File: config.mk
export PLATFORM = ihp-sg13g2
export DESIGN_NAME = ldm_stm_sequencer
export DESIGN_NICKNAME = d
export VERILOG_FILES = /design/src/rtl/mulseq_pkg.sv /design/src/rtl/list_lsb_enc.sv /design/src/rtl/ldm_stm_sequencer.sv
export SDC_FILE = /design/constraint.sdc
export NUM_CORES = 1
export LEC_CHECK = 0
export BUFFER_PORTS_ARGS = -buffer_cell sg13g2_buf_1
export CAP_MARGIN = 20
export CORE_MARGIN = 22
export CORE_UTILIZATION = 56
export CTS_CLUSTER_SIZE = 4
export DETAILED_ROUTE_END_ITERATION = 16
export MAX_ROUTING_LAYER = Metal4
export PLACE_DENSITY = 0.85
export SYNTH_ARGS = -nofsm -noshare
export SYNTH_HDL_FRONTEND = slang
export SYNTH_SLANG_ARGS = --single-unit
export TNS_END_PERCENT = 100
File: constraint.sdc
create_clock -name clk -period 2.99 [get_ports clk]
set_input_delay 0.4485 -clock clk [delete_from_list [all_inputs] [get_ports clk]]
set_output_delay 0.4485 -clock clk [all_outputs]
set_load 0.05 [all_outputs]
File: src/rtl/mulseq_pkg.sv
// Shared constants, state encoding and register-index mapping for the
// LDM/STM/PUSH/POP sequencer.
package mulseq_pkg;

   localparam int          LIST_W     = 10;
   localparam logic [3:0]  REG_LR     = 4'd14;
   localparam logic [3:0]  REG_PC     = 4'd15;
   localparam logic [31:0] WORD_BYTES = 32'd4;

   typedef enum logic [1:0] {
      IDLE = 2'd0,
      XFER = 2'd1,
      WB   = 2'd2
   } state_t;

   // List bit 8 is LR and bit 9 is PC; bits 7:0 map straight to R0-R7.
   function automatic logic [3:0] bit_to_reg(input int b);
      if (b == 8)
         return REG_LR;
      else if (b == 9)
         return REG_PC;
      else
         return 4'(b);
   endfunction

endpackage

File: src/rtl/list_lsb_enc.sv
// Lowest-set-bit encoder over the 10-bit register list: register index,
// one-hot clear mask and a flag for "exactly one bit left".
import mulseq_pkg::*;

module list_lsb_enc (
   input  logic [LIST_W-1:0] list,
   output logic [3:0]        reg_idx,
   output logic [LIST_W-1:0] clr_mask,
   output logic              last
);

   genvar gi;
   generate
      for (gi = 0; gi < LIST_W; gi++) begin : g_mask
         if (gi == 0) begin : g_first
            assign clr_mask[gi] = list[gi];
         end else begin : g_rest
            assign clr_mask[gi] = list[gi] & ~(|list[gi-1:0]);
         end
      end
   endgenerate

   always_comb begin
      reg_idx = 4'd0;
      for (int i = 0; i < LIST_W; i++) begin
         if (clr_mask[i])
            reg_idx = bit_to_reg(i);
      end
   end

   // A list equal to its own lowest one-hot has exactly one bit set.
   assign last = (list != '0) && (list == clr_mask);

endmodule

File: src/rtl/ldm_stm_sequencer.sv
// Thumb multiple-register transfer sequencer (IDLE -> XFER -> WB).
// Define MULSEQ_WB_EN to generate the base-register writeback value.
import mulseq_pkg::*;

module ldm_stm_sequencer (
   input  logic              clk,
   input  logic              rst,
   input  logic              start,
   input  logic              is_load,
   input  logic              descending,
   input  logic [LIST_W-1:0] reg_list,
   input  logic [31:0]       base_addr,
   input  logic              ack,
   output logic              busy,
   output logic [LIST_W-1:0] list_left,
   output logic              beat_valid,
   output logic [3:0]        beat_reg,
   output logic [31:0]       beat_addr,
   output logic              beat_load,
   output logic              pc_load,
   output logic              wb_valid,
   output logic [31:0]       wb_data,
   output logic              done
);

   state_t              state_q, state_d;
   logic [LIST_W-1:0]   list_q, list_d;
   logic [31:0]         addr_q, addr_d;
   logic                load_q, load_d;
   logic                zdone_q, zdone_d;

   logic [3:0]          pop;
   logic [31:0]         span;
   logic                launch;
   logic [3:0]          enc_reg;
   logic [LIST_W-1:0]   enc_clr;
   logic                enc_last;

   list_lsb_enc u_enc (
      .list     (list_q),
      .reg_idx  (enc_reg),
      .clr_mask (enc_clr),
      .last     (enc_last)
   );

   always_comb begin
      pop = 4'd0;
      for (int i = 0; i < LIST_W; i++)
         pop = pop + 4'(reg_list[i]);
   end

   assign span   = 32'(pop) * WORD_BYTES;
   assign launch = (state_q == IDLE) && start && (reg_list != '0);

   always_comb begin
      state_d = state_q;
      list_d  = list_q;
      addr_d  = addr_q;
      load_d  = load_q;
      zdone_d = 1'b0;
      case (state_q)
         IDLE: begin
            if (launch) begin
               list_d  = reg_list;
               load_d  = is_load;
               // Beats always climb; a descending block just starts lower.
               addr_d  = descending ? (base_addr - span) : base_addr;
               state_d = XFER;
            end else if (start) begin
               zdone_d = 1'b1;
            end
         end
         XFER: begin
            if (ack) begin
               list_d = list_q & ~enc_clr;
               addr_d = addr_q + WORD_BYTES;
               if (enc_last)
                  state_d = WB;
            end
         end
         WB: begin
            state_d = IDLE;
         end
         default: begin
            state_d = IDLE;
         end
      endcase
   end

   always_ff @(posedge clk or negedge rst) begin
      if (!rst) begin
         state_q <= IDLE;
         list_q  <= '0;
         addr_q  <= '0;
         load_q  <= 1'b0;
         zdone_q <= 1'b0;
      end else begin
         state_q <= state_d;
         list_q  <= list_d;
         addr_q  <= addr_d;
         load_q  <= load_d;
         zdone_q <= zdone_d;
      end
   end

`ifdef MULSEQ_WB_EN
   logic [31:0] wb_q, wb_d;

   always_comb begin
      wb_d = wb_q;
      if (launch)
         wb_d = descending ? (base_addr - span) : (base_addr + span);
   end

   always_ff @(posedge clk or negedge rst) begin
      if (!rst)
         wb_q <= '0;
      else
         wb_q <= wb_d;
   end

   assign wb_valid = (state_q == WB);
   assign wb_data  = wb_q;
`else
   assign wb_valid = 1'b0;
   assign wb_data  = '0;
`endif

   assign busy       = (state_q != IDLE);
   assign list_left  = list_q;
   assign beat_valid = (state_q == XFER);
   assign beat_reg   = enc_reg;
   assign beat_addr  = beat_valid ? addr_q : '0;
   assign beat_load  = beat_valid & load_q;
   assign pc_load    = beat_valid & ack & load_q & (enc_reg == REG_PC);
   assign done       = (state_q == WB) | zdone_q;

endmodule

==> results.sh, run 1 <==
export IMPL_r2r_slack_ns=0.42
export IMPL_crit_arrival_ns=2.86
export IMPL_hp_start="addr_q[0]$_DFFE_PN0P_"
export IMPL_pwr_share_clk=0.069
export IMPL_required_ns=3.08
export IMPL_whs_path_depth=2
export IMPL_worst_pin_slew_ns=0.329
export IMPL_syn_area_per_cell_um2=12.1
export IMPL_fin_crit_sh=0.928
export IMPL_netlist_instances=675
export IMPL_path_buf_inv=5
export IMPL_grt_pass1_wl_um=32000
export IMPL_cts_setup_buffers=0
export IMPL_grt_usage=0.143
export IMPL_switching_share=0.474
export IMPL_globalplace_congestion=0.727
export IMPL_rr_endpoint="addr_q[31]$_DFFE_PN0P_"
export IMPL_synth_area_leaders="dfrbpq_1, o21ai_1, buf_1, a21oi_1, nor2_1"
export IMPL_antenna_found_initial=0
export IMPL_drt_wl_total_um=20600
export IMPL_grt_pass1_vias=5011
export IMPL_cp_max_fo=8
export IMPL_start_util=0.579
export IMPL_finalMaxSlewViolations=0
export IMPL_ys_flop_type="dfrbpq_1"
export IMPL_r2r_start="addr_q[2]$_DFFE_PN0P_"
export IMPL_numCtsBuffers=9
export IMPL_wl_per_cell_um=25.9
export IMPL_rows=31
export IMPL_nets=843
export IMPL_fp_dieArea_um2=27200
export IMPL_clockRootBuffer="buf_4"
export IMPL_io_buffers=98
export IMPL_core_um2=14100
export IMPL_drtIter0Drc=494
export IMPL_cts_resized_gates=0
export IMPL_hold_end="addr_q[0]$_DFFE_PN0P_"
export IMPL_cts_tree="built"
export IMPL_status="finished, final reports clean"
export IMPL_area_growth_synth_to_final_pct=10.8
export IMPL_yosysTopAreaCell="dfrbpq_1"
export IMPL_crit_type="in2reg"
export IMPL_finalSetupViolCount=0
export IMPL_leakage_nw=349
export IMPL_stdcell_area_um2=9050
export IMPL_syn_area_um2=8170
export IMPL_ys_seq_area_frac=0.276
export IMPL_path_clk_slew_ns=0.05
export IMPL_r2r_worst_path_cells=12
export IMPL_cap_viol_max_count=0
export IMPL_power_density_nw_per_um2=407
export IMPL_fin_util=0.641
export IMPL_first_pass_iters=4
export IMPL_tns_ns=0
export IMPL_crit_family="simple AND/OR/NAND/NOR gates"
export IMPL_clock_skew_ns=0.00620
export IMPL_power_frac_comb=0.544
export IMPL_critPathMaxStageDelay_ns=0.26
export IMPL_htree_levels=3
export IMPL_crit_slowest_cell="nor4_1"
export IMPL_slew_headroom=0.869
export IMPL_io_pins=132
export IMPL_synth_top_cell_area_share=0.276
export IMPL_clock_fmax_mhz=361
export IMPL_ys_ff_latch=46
export IMPL_fp_dieW_um=165
export IMPL_hold_viol=0
export IMPL_place_area_um2=8910
export IMPL_clk_latency_ns=0.23
export IMPL_dp_hpwl_um=17100
export IMPL_drive_gt1_frac=0.0314
export IMPL_gr_total_overflow=0
export IMPL_cts_sinks=46
export IMPL_route_detailed_drc=0
export IMPL_ant_nets=0
export IMPL_avgViaCountPerCell=6.51
export IMPL_start_kind="primary input"
export IMPL_cts_path_max_buffers=2
export IMPL_period_needed_ns=2.77
export IMPL_yosysWarnings=1
export IMPL_vias=5172
export IMPL_crit_chain="buf_1 > xnor2_1 > xnor2_1 > buf_2 > and3_2 > nor3_2 > nand3_1 > nand2_1 > mux2_1 > nor4_1 > o21ai_1 > a21oi_1 > buf_8 > buf_8 > buf_1 > nor3_1 > nor4_1"
export IMPL_rsz0062_at_grt="false"
export IMPL_cts_hold_buf=0
export IMPL_chipHeight_um=165
export IMPL_cp_end_kind="flop"
export IMPL_synth_distinct_cells=36
export IMPL_p_seq_frac=0.386
export IMPL_p_sw_w=0.00174
export IMPL_drv_fanout=0
export IMPL_grt_start_max_net_pins=9
export IMPL_intPower_w=0.00194
export IMPL_diodes=0
export IMPL_peakVddDrop_mv=6.36
export IMPL_nWellTaps=0
export IMPL_hp_class="reg2reg"
## tightest hold or removal path, stage by stage, from the launching register on
cell and delay [ns]:
dfrbpq_1 0.17, inv_1 0.04, o21ai_1 0.06
## final cells by class
cell class                      instances  area [µm²]
Tie cell                               33         240
Sequential cell                        46        2250
Fill cell                             787        5070
Clock inverter                          2        10.9
Multi-Input combinational cell        498        4950
Inverter                               48         261
Clock buffer                            9         131
Timing Repair Buffer                  159        1210
## synthesized netlist by cell type (12+ instances only)
master and instances:
o21ai_1 72, buf_1 70, nor2_1 54, nand2_1 50, inv_1 48, dfrbpq_1 46
a21oi_1 44, nor3_1 41, and2_1 34, nand3_1 21, nor4_1 21, and4_1 20
a22oi_1 19, xnor2_1 15, a21o_1 13, or2_1 13, a221oi_1 12
## power groups by stage
| stage | clock network (W) | registers [W] | logic [W] |
|---|---|---|---|
| final | 0.000255 | 0.00142 | 0.00200 |
| after global routing | 0.000279 | 0.00145 | 0.00218 |
| after CTS | 0.000256 | 0.00142 | 0.00200 |
| after detailed placement | 0 | 0.00143 | 0.00199 |
| after global placement | 0 | 0.00142 | 0.00194 |
| after floorplan | 0 | 0.00146 | 0.00144 |
## layout by cell type, fill, tap and decap left out, drive strengths merged
cell type,count
dfrbpq,46
a22oi,19
nor2,55
and3,7
xor2,3
nor4,24
nand2b,9
o21ai,72
tielo,33
a21o,13
xnor2,15
nor3,43
nand3,21
buf,168
nand3b,5
nand2,51
nor2b,11
or3,5
nand4,11
mux2,8
or4,1
inv,50
a221oi,12
or2,13
and2,34
and4,20
a21oi,46
## worst max-delay path by stage
stage / startpoint / end / slack, ns / cells past startpoint
after CTS: reg_list[9] / addr_q[17]$_DFFE_PN0P_ / 0.26 / 17
after floorplan: reg_list[9] / addr_q[17]$_DFFE_PN0P_ / 0.51 / 17
after global routing: reg_list[9] / addr_q[17]$_DFFE_PN0P_ / 0.04 / 17
final: reg_list[5] / addr_q[17]$_DFFE_PN0P_ / 0.22 / 17
after global placement: reg_list[5] / addr_q[17]$_DFFE_PN0P_ / 0.17 / 18
after detailed placement: reg_list[9] / addr_q[17]$_DFFE_PN0P_ / 0.03 / 17
## per-layer routing
layer   GRT usage  up-vias  wire (µm)
Metal5          -        -          0
Metal4    0.00461        0       1550
Metal3      0.156      263       9130
Metal2      0.264     2341       9890
Metal1          -     2568          -
## state kept, by name, summed over array words and instances, names as in the netlist
| signal | count |
|---|---|
| addr_q | 32 |
| list_left | 10 |
| load_q | 1 |
| state_q | 2 |
| zdone_q | 1 |
## metrics by stage
stage | total power [W] | setup slack (ns) | std cells | hold slack, ns
2_1_floorplan | 0.00290 | 0.509 | 707 | 0.273
3_3_place_gp | 0.00336 | 0.168 | 784 | 0.295
3_5_place_dp | 0.00341 | 0.0306 | 784 | 0.297
4_1_cts | 0.00367 | 0.258 | 795 | 0.311
5_1_grt | 0.00390 | 0.0427 | 795 | 0.330
6_report | 0.00368 | 0.216 | 795 | 0.313
## logic make-up after synthesis
| kind of cell | synth area share |
|---|---|
| AOI/OAI and AO/OA | 0.199 |
| xor gates and xnor gates | 0.0320 |
| buffers and inverters | 0.118 |
| DFF | 0.276 |
| muxes | 0.0178 |
| other | 0.000888 |
| and+or+nand+nor | 0.357 |
(Power assumes the default switching activity.)
==> run 2, diff against run 1 <==
--- a/config.mk
+++ b/config.mk
@@ -8,11 +8,12 @@
 export BUFFER_PORTS_ARGS = -buffer_cell sg13g2_buf_1
 export CAP_MARGIN = 20
 export CORE_MARGIN = 22
-export CORE_UTILIZATION = 56
+export CORE_UTILIZATION = 57
+export CTS_BUF_LIST = sg13g2_buf_8
 export CTS_CLUSTER_SIZE = 4
 export DETAILED_ROUTE_END_ITERATION = 16
 export MAX_ROUTING_LAYER = Metal4
-export PLACE_DENSITY = 0.85
+export PLACE_DENSITY = 0.86
 export SYNTH_ARGS = -nofsm -noshare
 export SYNTH_HDL_FRONTEND = slang
 export SYNTH_SLANG_ARGS = --single-unit
==> run 2 against run 1 <==
Against the previous run:
- sequential share of layout area is 0.085 points lower
- die area down 1.3%
- non-clock buffer count decreased by 3
- final area up 0.34%
- maximum frequency decreased by 0.48%
- worst hold slack improved by 0.0015 ns
- register-to-register slack worse by 0.13 ns
- combinational power about the same
==> results.sh, run 2 (same netlist as run 1, synthesis figures left out) <==
export IMPL_seq_area_um2=2250
export IMPL_cp_end_kind="flop"
export IMPL_gr_total_overflow=0
export IMPL_cts_path_max_buffers=2
export IMPL_wl_per_cell_um=26.2
export IMPL_dp_hpwl_um=16900
export IMPL_multi_input_area_um2=4950
export IMPL_wl_metal3_um=8790
export IMPL_wl_metal4_um=1370
export IMPL_vias=5217
export IMPL_chipHeight_um=164
export IMPL_drt_metal2_wl_um=10600
export IMPL_clockRootBuffer="buf_8"
export IMPL_hold_viol=0
export IMPL_cap_viol_max_count=0
export IMPL_numCtsBuffers=9
export IMPL_cts_hold_buf=0
export IMPL_globalplace_congestion=0.726
export IMPL_crit_type="in2reg"
export IMPL_slew_headroom=0.819
export IMPL_fin_crit_sh=0.932
export IMPL_mostFrequentLayoutCells="buf_1, o21ai_1, nor2_1"
export IMPL_grt_pass1_vias=4985
export IMPL_rsz0062_at_grt="false"
export IMPL_fin_util=0.649
export IMPL_start_kind="primary input"
export IMPL_p_seq_frac=0.373
export IMPL_io_buffers=98
export IMPL_htree_levels=3
export IMPL_intPower_w=0.00205
export IMPL_stdcell_area_um2=9080
export IMPL_hp_class="reg2reg"
export IMPL_area_growth_synth_to_final_pct=11.1
export IMPL_cp_max_fo=7
export IMPL_ant_nets=0
export IMPL_grt_pass1_wl_um=32300
export IMPL_grt_start_max_net_pins=9
export IMPL_drt_wl_total_um=20700
export IMPL_p_sw_w=0.00177
export IMPL_tns_ns=0
export IMPL_worst_pin_slew_ns=0.455
export IMPL_fp_dieArea_um2=26800
export IMPL_grt_usage=0.144
export IMPL_period_needed_ns=2.79
export IMPL_finalSetupViolCount=0
export IMPL_dp_worst_setup_slack_ns=0.00475
export IMPL_largest_register_ff_count=32
export IMPL_clk_latency_ns=0.18
export IMPL_drtIter0Drc=388
export IMPL_start_util=0.583
export IMPL_required_ns=3.04
export IMPL_drive_gt1_frac=0.0278
export IMPL_fp_dieW_um=164
export IMPL_nets=840
export IMPL_status="finished, final reports clean"
export IMPL_power_density_nw_per_um2=420
export IMPL_rows=31
export IMPL_pwr_share_clk=0.099
export IMPL_power_frac_comb=0.527
export IMPL_peakVddDrop_mv=6.21
export IMPL_cts_sinks=46
export IMPL_path_clk_slew_ns=0.03
export IMPL_switching_share=0.463
export IMPL_first_pass_iters=4
export IMPL_antenna_found_initial=0
export IMPL_place_area_um2=8840
export IMPL_crit_arrival_ns=2.84
export IMPL_regMostFlops="addr_q"
export IMPL_final_common_cell="buf_1"
export IMPL_finalMaxSlewViolations=0
export IMPL_route_detailed_drc=0
export IMPL_diodes=0
export IMPL_leakage_nw=343
export IMPL_fillers=774
export IMPL_io_pins=132
export IMPL_clock_skew_ns=0.00447
export IMPL_worst_slack_ns=0.203
export IMPL_nWellTaps=0
export IMPL_clock_fmax_mhz=359
export IMPL_cts_tree="built"
export IMPL_core_um2=14000
export IMPL_drv_fanout=0
export IMPL_avgViaCountPerCell=6.59
==> run 2: changes by cell type in the layout (fill, tap and decap cells not counted) <==
cell	previous run	this run
buf_2	3	1
buf_4	9	1
buf_8	3	10
==> run 2: critical path: stages <==
cell and delay, ns:
buf_1 0.12, xnor2_1 0.13, xnor2_1 0.16, xor2_1 0.21
nor2_1 0.19, or4_1 0.13, nand4_1 0.18, a221oi_1 0.33
nor2_1 0.11, o21ai_1 0.19, a21oi_1 0.13, buf_1 0.17
a221oi_1 0.19, nor2b_1 0.13
==> run 2: metal layers <==
layer	track usage	vias to the layer above	part of all wire
Metal2	0.272	2370	0.51
Metal3	0.155	291	0.42
Metal4	0.00259	0	0.066
Metal1	-	2556	-
Metal5	-	-	0
==> run 2: metrics by stage <==
stage | hold WS (ns) | total power, W | std cells
after floorplan | 0.273 | 0.00290 | 707
after detailed placement | 0.307 | 0.00341 | 780
final | 0.314 | 0.00382 | 792
after global placement | 0.295 | 0.00334 | 780
after global routing | 0.336 | 0.00403 | 792
after CTS | 0.315 | 0.00380 | 791
==> run 2: final cells by class <==
cell class | count | share of cell area
multi-input combinational | 498 | 0.545
tie | 33 | 0.0264
timing repair buffer | 156 | 0.127
inverter | 48 | 0.0288
clock buffer | 9 | 0.0234
sequential | 46 | 0.248
clock inverter | 2 | 0.00120
==> run 2: power by group through the flow <==
stage | registers [W] | logic [W] | clock network [W]
after floorplan | 0.00146 | 0.00144 | 0
after global placement | 0.00141 | 0.00193 | 0
after detailed placement | 0.00142 | 0.00198 | 0
after CTS | 0.00142 | 0.00200 | 0.000383
after global routing | 0.00145 | 0.00218 | 0.000407
final | 0.00142 | 0.00201 | 0.000379
==> run 2: path summary, 6_finish.rpt <==
check / start / depth (start not counted) / slack [ns] / endpoint
max: reg_list[3] / 14 / 0.20 / addr_q[25]$_DFFE_PN0P_
min: addr_q[7]$_DFFE_PN0P_ / 2 / 0.31 / addr_q[7]$_DFFE_PN0P_
max reg2reg: addr_q[2]$_DFFE_PN0P_ / 12 / 0.29 / addr_q[31]$_DFFE_PN0P_
min reg2reg: addr_q[7]$_DFFE_PN0P_ / 2 / 0.31 / addr_q[7]$_DFFE_PN0P_
max in group asynchronous: rst / 4 / 1.73 / addr_q[17]$_DFFE_PN0P_
min in group asynchronous: rst / 1 / 0.51 / list_left[3]$_DFFE_PN0P_
==> run 2: what timing repair did <==
action	in CTS	in global routing
resized for setup	0	0
hold endpoints to repair	0	0
setup buffers	0	1
setup endpoints to repair	0	10
==> run 3, diff against run 2 <==
--- a/config.mk
+++ b/config.mk
@@ -8,12 +8,12 @@
 export BUFFER_PORTS_ARGS = -buffer_cell sg13g2_buf_1
 export CAP_MARGIN = 20
 export CORE_MARGIN = 22
-export CORE_UTILIZATION = 57
+export CORE_UTILIZATION = 26
 export CTS_BUF_LIST = sg13g2_buf_8
 export CTS_CLUSTER_SIZE = 4
 export DETAILED_ROUTE_END_ITERATION = 16
 export MAX_ROUTING_LAYER = Metal4
-export PLACE_DENSITY = 0.86
+export PLACE_DENSITY = 0.46
 export SYNTH_ARGS = -nofsm -noshare
 export SYNTH_HDL_FRONTEND = slang
 export SYNTH_SLANG_ARGS = --single-unit
==> run 3 against run 2 <==
Against the previous run:
- flip-flop and latch count unchanged
- largest power group unchanged
- clock power up 3%
- power up 0.81%
==> results.sh, run 3 (same netlist as run 1, synthesis figures left out) <==
export IMPL_status="finished, final reports clean"
export IMPL_crit_path_frequent_cell="buf_1"
export IMPL_rsz0062_at_grt="false"
export IMPL_clockRootBuffer="buf_8"
export IMPL_post_layout_nonfiller_instances=799
export IMPL_mostFrequentLayoutCells="buf_1, o21ai_1, nor2_1"
export IMPL_regMostFlops="addr_q"
export IMPL_power_density_nw_per_um2=421
export IMPL_nWellTaps=0
export IMPL_period_needed_ns=2.74
export IMPL_clock_fmax_mhz=365
export IMPL_finalMaxSlewViolations=0
export IMPL_first_pass_iters=4
export IMPL_avgViaCountPerCell=6.21
export IMPL_cts_tree="built"
export IMPL_core_um2=30800
export IMPL_grt_start_max_net_pins=9
export IMPL_rows=46
export IMPL_cts_sinks=46
export IMPL_start_kind="primary input"
export IMPL_nets=847
export IMPL_worst_pin_slew_ns=0.330
export IMPL_fp_dieArea_um2=49000
export IMPL_hold_viol=0
export IMPL_route_detailed_drc=0
export IMPL_crit_arrival_ns=2.79
export IMPL_whs_ns=0.305
export IMPL_chipHeight_um=221
export IMPL_drv_fanout=0
export IMPL_dp_worst_setup_slack_ns=-0.0543
export IMPL_io_buffers=98
export IMPL_final_common_cell="buf_1"
export IMPL_crit_chain="buf_1 > xnor2_1 > xnor2_1 > xor2_1 > buf_1 > a21oi_1 > o21ai_1 > a22oi_1 > a21o_1 > nor4_1 > o21ai_1 > a21oi_1 > buf_8 > buf_1 > and4_1 > nor4_1"
export IMPL_required_ns=3.05
export IMPL_grt_pass1_vias=5156
export IMPL_grt_pass1_wl_um=35500
export IMPL_area_growth_synth_to_final_pct=12.0
export IMPL_gr_total_overflow=0
export IMPL_cts_setup_buffers=0
export IMPL_peakVddDrop_mv=6.35
export IMPL_cap_viol_max_count=0
export IMPL_leakage_nw=1360
export IMPL_cp_max_fo=8
export IMPL_drive_gt1_frac=0.0288
export IMPL_clock_skew_ns=0.00220
export IMPL_wl_per_cell_um=29.6
export IMPL_crit_type="in2reg"
export IMPL_ant_nets=0
export IMPL_diodes=0
export IMPL_htree_levels=3
export IMPL_crit_slowest_cell="xor2_1"
export IMPL_total_power_w=0.00385
export IMPL_hp_class="reg2reg"
export IMPL_path_clk_slew_ns=0.03
export IMPL_finalSetupViolCount=0
export IMPL_cp_end_kind="flop"
export IMPL_globalplace_congestion=0.628
export IMPL_clk_latency_ns=0.17
export IMPL_drtIter0Drc=224
export IMPL_cts_path_max_buffers=2
export IMPL_numCtsBuffers=9
export IMPL_path_buf_inv=4
export IMPL_crit_family="compound AO/OA/AOI/OAI gates"
export IMPL_worst_slack_ns=0.252
export IMPL_io_pins=132
export IMPL_cts_resized_gates=0
export IMPL_dp_hpwl_um=19500
export IMPL_fin_crit_sh=0.916
export IMPL_largest_register_ff_count=32
export IMPL_slew_headroom=0.868
export IMPL_fp_dieW_um=221
export IMPL_fillers=2211
export IMPL_antenna_found_initial=0
export IMPL_cts_hold_buf=0
export IMPL_drt_wl_total_um=23700
export IMPL_critPathMaxStageDelay_ns=0.23
export IMPL_grt_usage=0.0880
export IMPL_vias=4958
export IMPL_start_util=0.265
export IMPL_place_inst=786
## run 3: routing by layer
| metal | global-route usage | part of all wire | wire length, µm | vias up |
|---|---|---|---|---|
| Metal1 | - | - | - | 2573 |
| Metal2 | 0.155 | 0.52 | 12400 | 2299 |
| Metal3 | 0.103 | 0.46 | 10800 | 86 |
| Metal4 | 0.000913 | 0.022 | 520 | 0 |
| Metal5 | - | 0 | 0 | - |
## run 3: power by group
part | switching (W) | total (W) | internal [W]
clock | 0.000165 | 0.000389 | 0.000223
combinational | 0.00142 | 0.00202 | 0.000601
sequential | 0.000197 | 0.00143 | 0.00124
total | 0.00178 | 0.00385 | 0.00206
## run 3: cell type report
type                    count  area (µm²)  share of cell area
clock buffers               9         212              0.0232
inverters                  48         261              0.0286
multi-input cells         498        4950               0.541
clock inverters             2        10.9             0.00119
tie cells                  33         240              0.0262
flip-flops and latches     46        2250               0.246
repair buffers            163        1220               0.134
## run 3: worst register-to-register path, delay by kind of cell, from the launching register on
family,cells,stage delay [ns]
AOI/OAI and AO/OA,2,0.11
DFF,1,0.23
and+or+nand+nor,10,2.10
## run 3: path summary, 6_finish.rpt
check	endpoint	cells after the start	start	slack, ns
max in group asynchronous	list_left[3]$_DFFE_PN0P_	3	rst	1.81
worst max register to register	addr_q[31]$_DFFE_PN0P_	12	addr_q[2]$_DFFE_PN0P_	0.42
worst min-delay path	addr_q[1]$_DFFE_PN0P_	2	addr_q[1]$_DFFE_PN0P_	0.30
worst min register to register	addr_q[1]$_DFFE_PN0P_	2	addr_q[1]$_DFFE_PN0P_	0.30
worst max-delay path	addr_q[16]$_DFFE_PN0P_	16	reg_list[3]	0.25
min in group asynchronous	addr_q[12]$_DFFE_PN0P_	1	rst	0.63
## run 3: stage by stage
stage / util / area [µm²] / setup TNS, ns
floorplan: - / 8400 / 0
global placement: 0.289 / 8900 / -0.235
detailed placement: 0.289 / 8900 / -0.341
CTS: 0.296 / 9120 / 0
global route: 0.297 / 9150 / 0
finish: 0.297 / 9150 / 0
